==> src/rtl/risc_pkg.sv <==
// Shared processor constants: the memory-mapped output port address and
// the default geometry of the output FIFO that sits behind it.
package risc_pkg;

  localparam logic [7:0] IO_PORT_ADDR  = 8'hFF;
  localparam int         DATA_W        = 8;
  localparam int         IO_FIFO_DEPTH = 4;

  // Pointer wrap relies on plain binary rollover, so depth must be 2^n.
  function automatic bit is_pow2(input int n);
    return (n >= 2) && ((n & (n - 1)) == 0);
  endfunction

endpackage

==> src/rtl/io_fifo_storage.sv <==
// Register array for the output FIFO: synchronous write port and
// asynchronous read port so the head byte falls through without a read cycle.
module io_fifo_storage #(
  parameter int DATA_W = 8,
  parameter int DEPTH  = 4,
  parameter int AW     = $clog2(DEPTH)
) (
  input  logic              clk,
  input  logic              we,
  input  logic [AW-1:0]     waddr,
  input  logic [DATA_W-1:0] wdata,
  input  logic [AW-1:0]     raddr,
  output logic [DATA_W-1:0] rdata
);

  logic [DATA_W-1:0] r_mem [DEPTH];

  always_ff @(posedge clk) begin
    if (we) begin
      r_mem[waddr] <= wdata;
    end
  end

  assign rdata = r_mem[raddr];

endmodule

==> src/rtl/io_out_fifo.sv <==
// Buffered output port for stores to the I/O address: queues bytes and hands
// them to an external consumer over valid/ready, flagging any dropped push.
module io_out_fifo #(
  parameter  int DATA_W = risc_pkg::DATA_W,
  parameter  int DEPTH  = risc_pkg::IO_FIFO_DEPTH,
  localparam int CNT_W  = $clog2(DEPTH) + 1
) (
  input  logic              clk,
  input  logic              reset,
  input  logic              wr_en,
  input  logic [DATA_W-1:0] wr_data,
  input  logic              ovf_clr,
  output logic [DATA_W-1:0] out_data,
  output logic              out_valid,
  input  logic              out_ready,
  output logic              full,
  output logic              empty,
  output logic [CNT_W-1:0]  count,
  output logic              overflow
);

  import risc_pkg::*;

  localparam int AW = $clog2(DEPTH);

  generate
    if (!is_pow2(DEPTH)) begin : g_bad_depth
      $error("io_out_fifo: DEPTH must be a power of two and at least 2");
    end
  endgenerate

  logic [AW-1:0]     r_rd_ptr;
  logic [AW-1:0]     r_wr_ptr;
  logic [CNT_W-1:0]  r_count;
  logic              r_overflow;
  logic [DATA_W-1:0] w_rdata;
  logic              w_full;
  logic              w_empty;
  logic              w_pop;
  logic              w_push_ok;
  logic              w_drop;

  io_fifo_storage #(
    .DATA_W (DATA_W),
    .DEPTH  (DEPTH),
    .AW     (AW)
  ) u_storage (
    .clk   (clk),
    .we    (w_push_ok),
    .waddr (r_wr_ptr),
    .wdata (wr_data),
    .raddr (r_rd_ptr),
    .rdata (w_rdata)
  );

  // Flags come from the registered count; pointers alone cannot tell full from empty.
  assign w_full    = (r_count == CNT_W'(DEPTH));
  assign w_empty   = (r_count == '0);
  assign w_pop     = !w_empty && out_ready;
  assign w_push_ok = wr_en && (!w_full || w_pop);
  assign w_drop    = wr_en && w_full && !w_pop;

  always_ff @(posedge clk or posedge reset) begin
    if (reset) begin
      r_rd_ptr   <= '0;
      r_wr_ptr   <= '0;
      r_count    <= '0;
      r_overflow <= 1'b0;
    end else begin
      if (w_pop) begin
        r_rd_ptr <= r_rd_ptr + AW'(1);
      end
      if (w_push_ok) begin
        r_wr_ptr <= r_wr_ptr + AW'(1);
      end
      if (w_push_ok && !w_pop) begin
        r_count <= r_count + CNT_W'(1);
      end else if (w_pop && !w_push_ok) begin
        r_count <= r_count - CNT_W'(1);
      end
      // A drop in the same cycle as a clear must still leave the flag set.
      if (w_drop) begin
        r_overflow <= 1'b1;
      end else if (ovf_clr) begin
        r_overflow <= 1'b0;
      end
    end
  end

  assign out_valid = !w_empty;
  assign out_data  = w_empty ? '0 : w_rdata;
  assign full      = w_full;
  assign empty     = w_empty;
  assign count     = r_count;
  assign overflow  = r_overflow;

endmodule
==> config.mk <==
export PLATFORM = asap7
export DESIGN_NAME = io_out_fifo
export DESIGN_NICKNAME = d
export VERILOG_FILES = /design/src/rtl/risc_pkg.sv /design/src/rtl/io_fifo_storage.sv /design/src/rtl/io_out_fifo.sv
export SDC_FILE = /design/constraint.sdc
export NUM_CORES = 1
export LEC_CHECK = 0
export ABC_AREA = 1
export BUFFER_PORTS_ARGS = -buffer_cell BUFx2_ASAP7_75t_R
export CAP_MARGIN = 40
export CORE_UTILIZATION = 45
export CORNER = TC
export DETAILED_ROUTE_END_ITERATION = 12
export GPL_ROUTABILITY_DRIVEN = 0
export PLACE_DENSITY = 0.66
export SLEW_MARGIN = 20
export SYNTH_ARGS = -nofsm -noshare
export SYNTH_HDL_FRONTEND = slang
export SYNTH_SLANG_ARGS = --single-unit
==> constraint.sdc <==
# times in ps, capacitances in fF
create_clock -name clk -period 423 [get_ports clk]
set_clock_uncertainty 20 [all_clocks]
set_input_delay 21.15 -clock clk [delete_from_list [all_inputs] [get_ports clk]]
set_output_delay 21.15 -clock clk [all_outputs]
set_load 0.5 [all_outputs]
## After elaboration in Yosys (flattened, before gate mapping)

Memories as Yosys holds them, arrays and structs flattened.
Index checks and enable logic that the tools add are counted.

- Register bits: 8
- Bits of input ports: 13
- Output and inout bits: 15
- RAM bits: 32
- Logic and storage cells: 31
- Memories: 1

- Reduce and logical (&&, ||, !) cells: 14
- Mux-type cells: 7
- Eq/ne operators: 1
- $add $sub $neg: 4

Memories:

| name | depth | bits a word | read ports | clocked after Yosys merged registers in | write ports | line | source |
|---|---|---|---|---|---|---|---|
| u_storage.r_mem | 4 | 8 | 1 | 0 | 1 | io_fifo_storage.sv:16 | `logic [DATA_W-1:0] r_mem [DEPTH];` |

Operator list:

| kind | count |
|---|---|
| 2-to-1 mux 8 bit | 1 |
| logical AND 1 bit | 6 |
| 2-to-1 mux 3 bit | 2 |
| adder 2 x 1 -> 2 bit, second input constant | 2 |
| logical NOT 1 bit | 4 |
| 2-to-1 mux 1 bit | 4 |
| nonzero test 2 bit | 2 |
| adder 3 x 1 -> 3 bit, second input constant | 1 |
| == test 3 bit, second input constant | 1 |
| logical NOT 3 bit | 1 |
| subtractor 3 x 1 -> 3 bit, second input constant | 1 |
| logical OR 1 bit | 1 |

## Longest topological paths before layout

Gate-level depths: netlist of the first run.

- Depth in word-level cells: 9
- Depth in mapped cells: 8

## By module

From an unflattened synthesis of the first run, not the netlist that was laid out.

- Cell total of the unflattened synthesis: 293
- Area, all modules: 37.223 um^2

Modules (own cells, without submodules):

| module | times used | area an instance (um^2) | cells each | sequential area each (um^2) |
|---|---|---|---|---|
| io_fifo_storage | 1 | 29.029 | 231 | 9.331 |
| io_out_fifo | 1 | 8.194 | 62 | 3.033 |

## Worst setup path after synthesis of the first run

No wires, ideal clock.

- Kind: register -> register
- Start point: register r_count[1] (netlist: count[1])
- End point: memory u_storage.r_mem[0][5]
- Period minus slack after synthesis: 319.6 ps
- Library setup time: 17.5 ps
- Stages on the path, launching flop included: 8
- Setup slack: 103.4 ps
- Data arrival time: 282.1 ps
- Cells stage by stage: DFFASRHQNx1 NAND2x2 NOR2x2 AOI21x1 NAND2x2 BUFx4f NAND2x1 OA21x2

RTL lines:

| what | line | source |
|---|---|---|
| from (decl) | io_out_fifo.sv:34 | `logic [CNT_W-1:0] r_count;` |
| from (signal assigned) | io_out_fifo.sv:77 | `r_count <= r_count + CNT_W'(1);` |
| from (signal assigned) | io_out_fifo.sv:79 | `r_count <= r_count - CNT_W'(1);` |
| == test 3 bit | io_out_fifo.sv:57 | `assign w_full = (r_count == CNT_W'(DEPTH));` |
| net full | io_out_fifo.sv:16 | `output logic full,` |
| logical NOT 1 bit | io_out_fifo.sv:60 | `assign w_push_ok = wr_en && (!w_full \|\| w_pop);` |
| logical OR 1 bit | io_out_fifo.sv:60 |  |
| logical AND 1 bit | io_out_fifo.sv:60 |  |
| 2-to-1 mux 1 bit | io_fifo_storage.sv:19 | `if (we) begin` |
| 2-to-1 mux 1 bit (not written as such) | io_fifo_storage.sv:20 | `r_mem[waddr] <= wdata;` |
| to (decl) | io_fifo_storage.sv:16 |  |

The timed path passes the listed nets, and every way through them passes these cells.

## Worst setup path after layout of the first run

- Start point: register r_count[0] (netlist: count[0])
- End point: memory u_storage.r_mem[0][3]

- Word-level cells in the longest chain between the ends: 7

Ends and longest elaborated chain:

| what | line | source |
|---|---|---|
| logical NOT 3 bit | io_out_fifo.sv:58 | `assign w_empty = (r_count == '0);` |
| logical NOT 1 bit | io_out_fifo.sv:59 | `assign w_pop = !w_empty && out_ready;` |
| logical AND 1 bit | io_out_fifo.sv:59 |  |
| logical OR 1 bit * | io_out_fifo.sv:60 |  |
| logical AND 1 bit * | io_out_fifo.sv:60 |  |
| 2-to-1 mux 1 bit * | io_fifo_storage.sv:19 |  |
| 2-to-1 mux 1 bit (not written as such) * | io_fifo_storage.sv:20 |  |

Mark *: on every way between the ends. The rest lies on a longest branch, timed or not.

==> flow_summary.toml, run 1 <==
[status]
status = "complete, no violations"

[setup_path]
critPathKind = "reg -> reg"
cp_data_arrival_time_ps = 389
worstSetupStartpointType = "flop"
path_max_fanout = 16
required_ps = 450
worstSetupEndpointType = "flop"

[grt]
grt_max_degree = 18
gr-usage-all-layers_pct = 6.90
grt_overflow = 0
grt_pass1_wl_um = 874
grt_pass1_vias = 1936

[placement]
dpl.hpwl_um = 325
placed_cells = 287
numPortBuffers = 27

[routing]
antenna_left = 0
drtIter0Drc = 34
drcViolationCount = 0
routedWlPerCell_um = 1.51
via_count = 2027
dr.pass1.iters = 2
wl_um = 512
viasPerCell = 5.98

[finish]
area_growth_pct = 27.4
nets = 295
final_cells = 339
drive_gt1_share_pct = 44.2
n_antenna_cell = 0

[logic_synthesis]
synth_top_area_share_pct = 33.3
yosys.area.top_type = "DFFHQNx1"
ys_warn_count = 1
avgSynthCellArea_um2 = 0.137
synthMostInstantiatedCell = "NAND2x1"
yosysSeqAreaShare_pct = 44.1
synthTopCellsByCount = "NAND2x1 (39), AO21x1 (33), DFFHQNx1 (32), OA21x2 (32), INVx1 (14)"
async_reset_ff_share_pct = 20.0
synth-seq-cells = 40
netlist_area_um2 = 28.0
syn_inst = 204
synth.distinct_cells = 20
yosys-top-cells-area = "DFFHQNx1 (33%), NAND2x1 (12%), OA21x2 (12%)"
synth-main-ff-cell = "DFFHQNx1"

[clock_tree]
cts_buffers = 5
clkTransAtPathRegs_ps = 41
cts_sinks = 40
post_cts_resize_count = 0
cts_hold_buf = 41
cts_buffer_depth = 2
clockRootBuffer = "BUFx2"
cts_tree = "built"
cts_setup_buffers = 0
htreeDepth = 2
clk_latency_ps = 55

[sta]
timing.fmax_ghz = 2.76
slew_headroom_pct = 60.2
hold_viol = 0
post-route-period-util_pct = 85.5
worst_slew_pin_slew_ps = 127
finalSetupViolations = 0
min_period_ps = 362
tns_ps = 0
grt_setup_unrepaired = "no"
finalMaxSlewViolations = 0

[die]
die_x_um = 9.89
initial_core_util_pct = 47.3
die-height_um = 9.89
dieArea_um2 = 97.8
core_area_um2 = 59.2
placementRows = 28
ios = 28

[pwr]
total_power_uw = 678
p_leak_nw = 26.6
peakVddDrop_mv = 3.98
powerDensity_mw_per_mm2 = 19000

[worst_hold_path]
min_path_type = "in -> reg"

[job]
maxCapViolCount = 0
## report_power, final
group | switching [mW] | total (mW) | internal [mW]
Sequential | 0.0480 | 0.253 | 0.205
Clock | 0.0415 | 0.0886 | 0.0471
Combinational | 0.149 | 0.336 | 0.188
## logic make-up (layout without fill, tap and decap cells)
logic type / Yosys count / in the layout / share of synthesized area [%]
other cells: 1 / 8 / 0.156
compound gates: 81 / 81 / 28.6
flops: 40 / 40 / 44.1
buf+inv: 22 / 94 / 5.25
simple gates: 55 / 55 / 19.0
xor+xnor: 5 / 5 / 2.86
## stage by stage
stage | hold slack [ps] | cell area [um^2] | util, % | setup WS [ps]
global placement | 18.8 | 31.2 | 52.6 | 82.1
CTS | 0.0187 | 35.5 | 59.9 | 61.5
detailed placement | 19.1 | 31.2 | 52.6 | 81.6
floorplan | -3.27 | 28.3 | - | 103
global route | 1.90 | 35.7 | 60.3 | 45.2
finish | 2.53 | 35.7 | 60.3 | 61.3
## state kept, by name, indices dropped and copies added, names as in the netlist
signal	cells
u_storage.r_mem	32
count	3
overflow	1
r_wr_ptr	2
r_rd_ptr	2
## worst max-delay path: stages (launching register included)
cell,delay (ps)
DFFASRHQNx1,95
NAND2x2,34
NOR2x2,18
AOI21x1,58
NAND2x2,57
NAND2x1,24
OA21x2,24
BUFx2,17
## final cells by class
cell class,instances,area (um^2)
tie cells,8,0.350
clock inverters,1,0.321
flip-flops and latches,40,12.4
well taps,56,1.63
inverters,14,0.612
fillers,340,23.5
repair buffers,72,5.26
multi-input cells,141,14.1
clock buffers,7,1.01
## cells in the final DEF, fill, tap and decap left out
master	instances
NOR2x1	5
XOR2x2	5
DFFASRHQNx1	8
AND2x2	2
BUFx2	76
OA21x2	32
OAI21x1	5
BUFx3	1
AO32x1	1
INVx1	14
BUFx24	1
DFFHQNx1	32
TIEHIx1	8
OR4x1	1
NAND2x2	5
NAND3x1	2
AO21x1	33
CKINVDCx5p33	1
NAND2x1	39
AOI21x1	10
BUFx10	1
NOR2x2	1
## metal layers
layer / track usage (%) / routed length (um)
M2: 15.8 / 216
M3: 13.5 / 249
M4: 2.36 / 33
M5: 2.02 / 13
M6: 0 / 0
M7: 0 / 0
## worst paths after layout
path / from / endpoint / slack [ps] / depth (start not counted)
max: count[0] / u_storage.r_mem[0][3] / 61 / 7
min: wr_en / overflow / 3 / 4
max reg2reg: count[0] / u_storage.r_mem[0][3] / 61 / 7
min reg2reg: u_storage.r_mem[2][4] / u_storage.r_mem[2][4] / 43 / 2
max in group asynchronous: reset / r_rd_ptr[0] / 350 / 6
min in group asynchronous: reset / count[2] / 13 / 6
No activity file was read; power rests on OpenSTA's default activity.
==> run 2: changes to the inputs <==
--- a/config.mk
+++ b/config.mk
@@ -12,8 +12,9 @@
 export CORNER = TC
 export DETAILED_ROUTE_END_ITERATION = 12
 export GPL_ROUTABILITY_DRIVEN = 0
-export PLACE_DENSITY = 0.66
-export SLEW_MARGIN = 20
+export PLACE_DENSITY = 0.65
 export SYNTH_ARGS = -nofsm -noshare
 export SYNTH_HDL_FRONTEND = slang
+export SYNTH_HIERARCHICAL = 1
+export SYNTH_MINIMUM_KEEP_SIZE = 0
 export SYNTH_SLANG_ARGS = --single-unit
==> run 2 against run 1 <==
  * Non-clock buffer count is 12 lower
  * Sequential power hardly changed
  * Final area is 20% higher
  * Critical path type unchanged
==> flow_summary.toml, run 2 <==
[status]
status = "complete, no violations"

[grt]
grt_pass1_vias = 2345
grt_max_degree = 26
gr-usage-all-layers_pct = 6.75
grt_overflow = 0
grt_pass1_wl_um = 1080

[worst_hold_path]
min_path_type = "in -> reg"

[pwr]
peakVddDrop_mv = 3.89
powerDensity_mw_per_mm2 = 17500
p_leak_nw = 29.2

[clock_tree]
clk_latency_ps = 53
cts_sinks = 40
clockRootBuffer = "BUFx2"
clkTransAtPathRegs_ps = 40
post_cts_resize_count = 0
cts_tree = "built"
cts_buffer_depth = 2
cts_buffers = 5
htreeDepth = 2

[setup_path]
worstSetupEndpointType = "flop"
worstSetupStartpointType = "flop"
cp_data_arrival_time_ps = 384
critPathMaxStageDelay_ps = 90
path_max_fanout = 6
required_ps = 440
critPathKind = "reg -> reg"
cp_slowest_cell = "DFFASRHQNx1"
crit_family = "flip-flops"
worst-path-buf-inv = 3
cp_cell_sequence = "NAND2x2, OAI21x1, NAND2x2, INVx1, FAx1, INVx1, OAI21x1, NAND3x1, BUFx2, NAND2x1"

[die]
initial_core_util_pct = 46.3
placementRows = 33
dieArea_um2 = 123
ios = 28
core_area_um2 = 80.4
die_x_um = 11.1
die-height_um = 11.1

[finish]
final_util_pct = 53.5
final_common_cell = "OAI21x1"
n_antenna_cell = 0
area_growth_pct = 15.5
top_register = "u_storage/r_mem"
finalInstanceArea_um2 = 43.0
final_cells = 422
nets = 369
drive_gt1_share_pct = 28.7
mostFrequentLayoutCells = "OAI21x1 (69), BUFx2 (61), INVx1 (55), NOR2x1 (41), DFFHQNx1 (32)"
largest_reg_flops = 32
nFillCells = 464

[logic_synthesis]
netlist_area_um2 = 37.2
synthTopCellsByCount = "OAI21x1 (69), INVx1 (55), NOR2x1 (41)"
yosys-top-cells-area = "DFFHQNx1 (25%), OAI21x1 (22%), NOR2x1 (9.6%)"
synth_top_area_share_pct = 25.1
yosys.area.top_type = "DFFHQNx1"
ys_warn_count = 33
synthMostInstantiatedCell = "OAI21x1"
synth.distinct_cells = 23
syn_inst = 293
synth-main-ff-cell = "DFFHQNx1"
yosysSeqAreaShare_pct = 33.2
avgSynthCellArea_um2 = 0.127
synth-seq-cells = 40
async_reset_ff_share_pct = 20.0

[sta]
slew_headroom_pct = 62.9
tns_ps = 0
min_period_ps = 368
grt_setup_unrepaired = "no"
worst_slew_pin_slew_ps = 119
hold_viol = 0
finalSetupViolations = 0
post-route-period-util_pct = 86.9
timing.fmax_ghz = 2.72
finalMaxSlewViolations = 0

[routing]
antenna_left = 0
wl_m3_um = 317
drcViolationCount = 0
dr.pass1.iters = 2
wl_um = 627
drtIter0Drc = 29
route.m4.wl_um = 32
viasPerCell = 5.65
routedWlPerCell_um = 1.49
via_count = 2385
wl_m2_um = 259

[job]
maxCapViolCount = 0

[placement]
placed_cells = 386
numPortBuffers = 27
dpl.hpwl_um = 439
postPlaceCellArea_um2 = 40.2
-- run 2: final cells by class --
class                      instances  area, um^2  share of cell area (%)
multi-input combinational        177        20.2                    47.1
sequential                        40        12.4                    28.8
timing repair buffer              60        4.45                    10.3
inverter                          63        2.96                    6.88
tap                               66        1.92                    4.48
clock buffer                       7       0.642                    1.49
tie                                8       0.350                   0.814
clock inverter                     1      0.0729                   0.170
-- run 2: power by group --
part           total (mW)  switching (mW)  internal, mW
Sequential          0.250          0.0431         0.206
Combinational       0.441           0.273         0.168
Clock              0.0629          0.0376        0.0252
-- run 2: cell families (layout without fill, tap and decap cells) --
kind of cell	after synthesis	after routing	share of synthesized area (%)
flops	40	40	33.2
compound gates	73	73	22.9
other cells	1	8	0.118
fa+ha+maj	1	1	0.548
simple gates	98	98	28.8
buf+inv	75	131	12.3
xor+xnor	5	5	2.19
-- run 2: worst paths after layout --
path,startpoint,endpoint,slack (ps),cells after the start
setup reg to reg,count[0],count[2],55,10
max in group asynchronous,reset,count[1],351,6
hold reg to reg,u_storage/r_mem[1][4],u_storage/r_mem[1][4],44,3
setup / recovery,count[0],count[2],55,10
min in group asynchronous,reset,r_rd_ptr[1],12,6
hold / removal,wr_data[5],u_storage/r_mem[3][5],3,5
-- run 2: worst reg2reg max path, delay by kind of cell (launching register included) --
| family | cells | stage delay, ps |
|---|---|---|
| flops | 1 | 90 |
| simple gates | 4 | 88 |
| buf+inv | 3 | 66 |
| compound gates | 2 | 52 |
| fa+ha+maj | 1 | 35 |
-- run 2: through the flow --
stage | worst slack, ps | power, mW | hold WS (ps)
3_3_place_gp | 71.9 | 0.693 | 18.6
2_1_floorplan | 50.5 | 0.649 | -3.27
3_5_place_dp | 70.3 | 0.696 | 18.8
5_1_grt | 40.9 | 0.789 | 2.05
6_report | 55.5 | 0.754 | 3.48
4_1_cts | 54.5 | 0.761 | 2.39
-- run 2: what timing repair did --
action | CTS | global route
endpoints found under the setup margin | 0 | 0
hold buffers | 28 | 0
hold endpoints to repair | 43 | 0
setup buffers | 0 | 0
-- run 2: routing by layer --
| metal | global-route usage, % | share of wire, % | vias to the layer above |
|---|---|---|---|
| M4 | 1.91 | 5.1 | 27 |
| M6 | 0 | 0 | 0 |
| M1 | - | - | 1007 |
| M2 | 14.9 | 41 | 1271 |
| M5 | 1.67 | 2.9 | 0 |
| M7 | 0 | 0 | - |
| M3 | 14.2 | 51 | 80 |
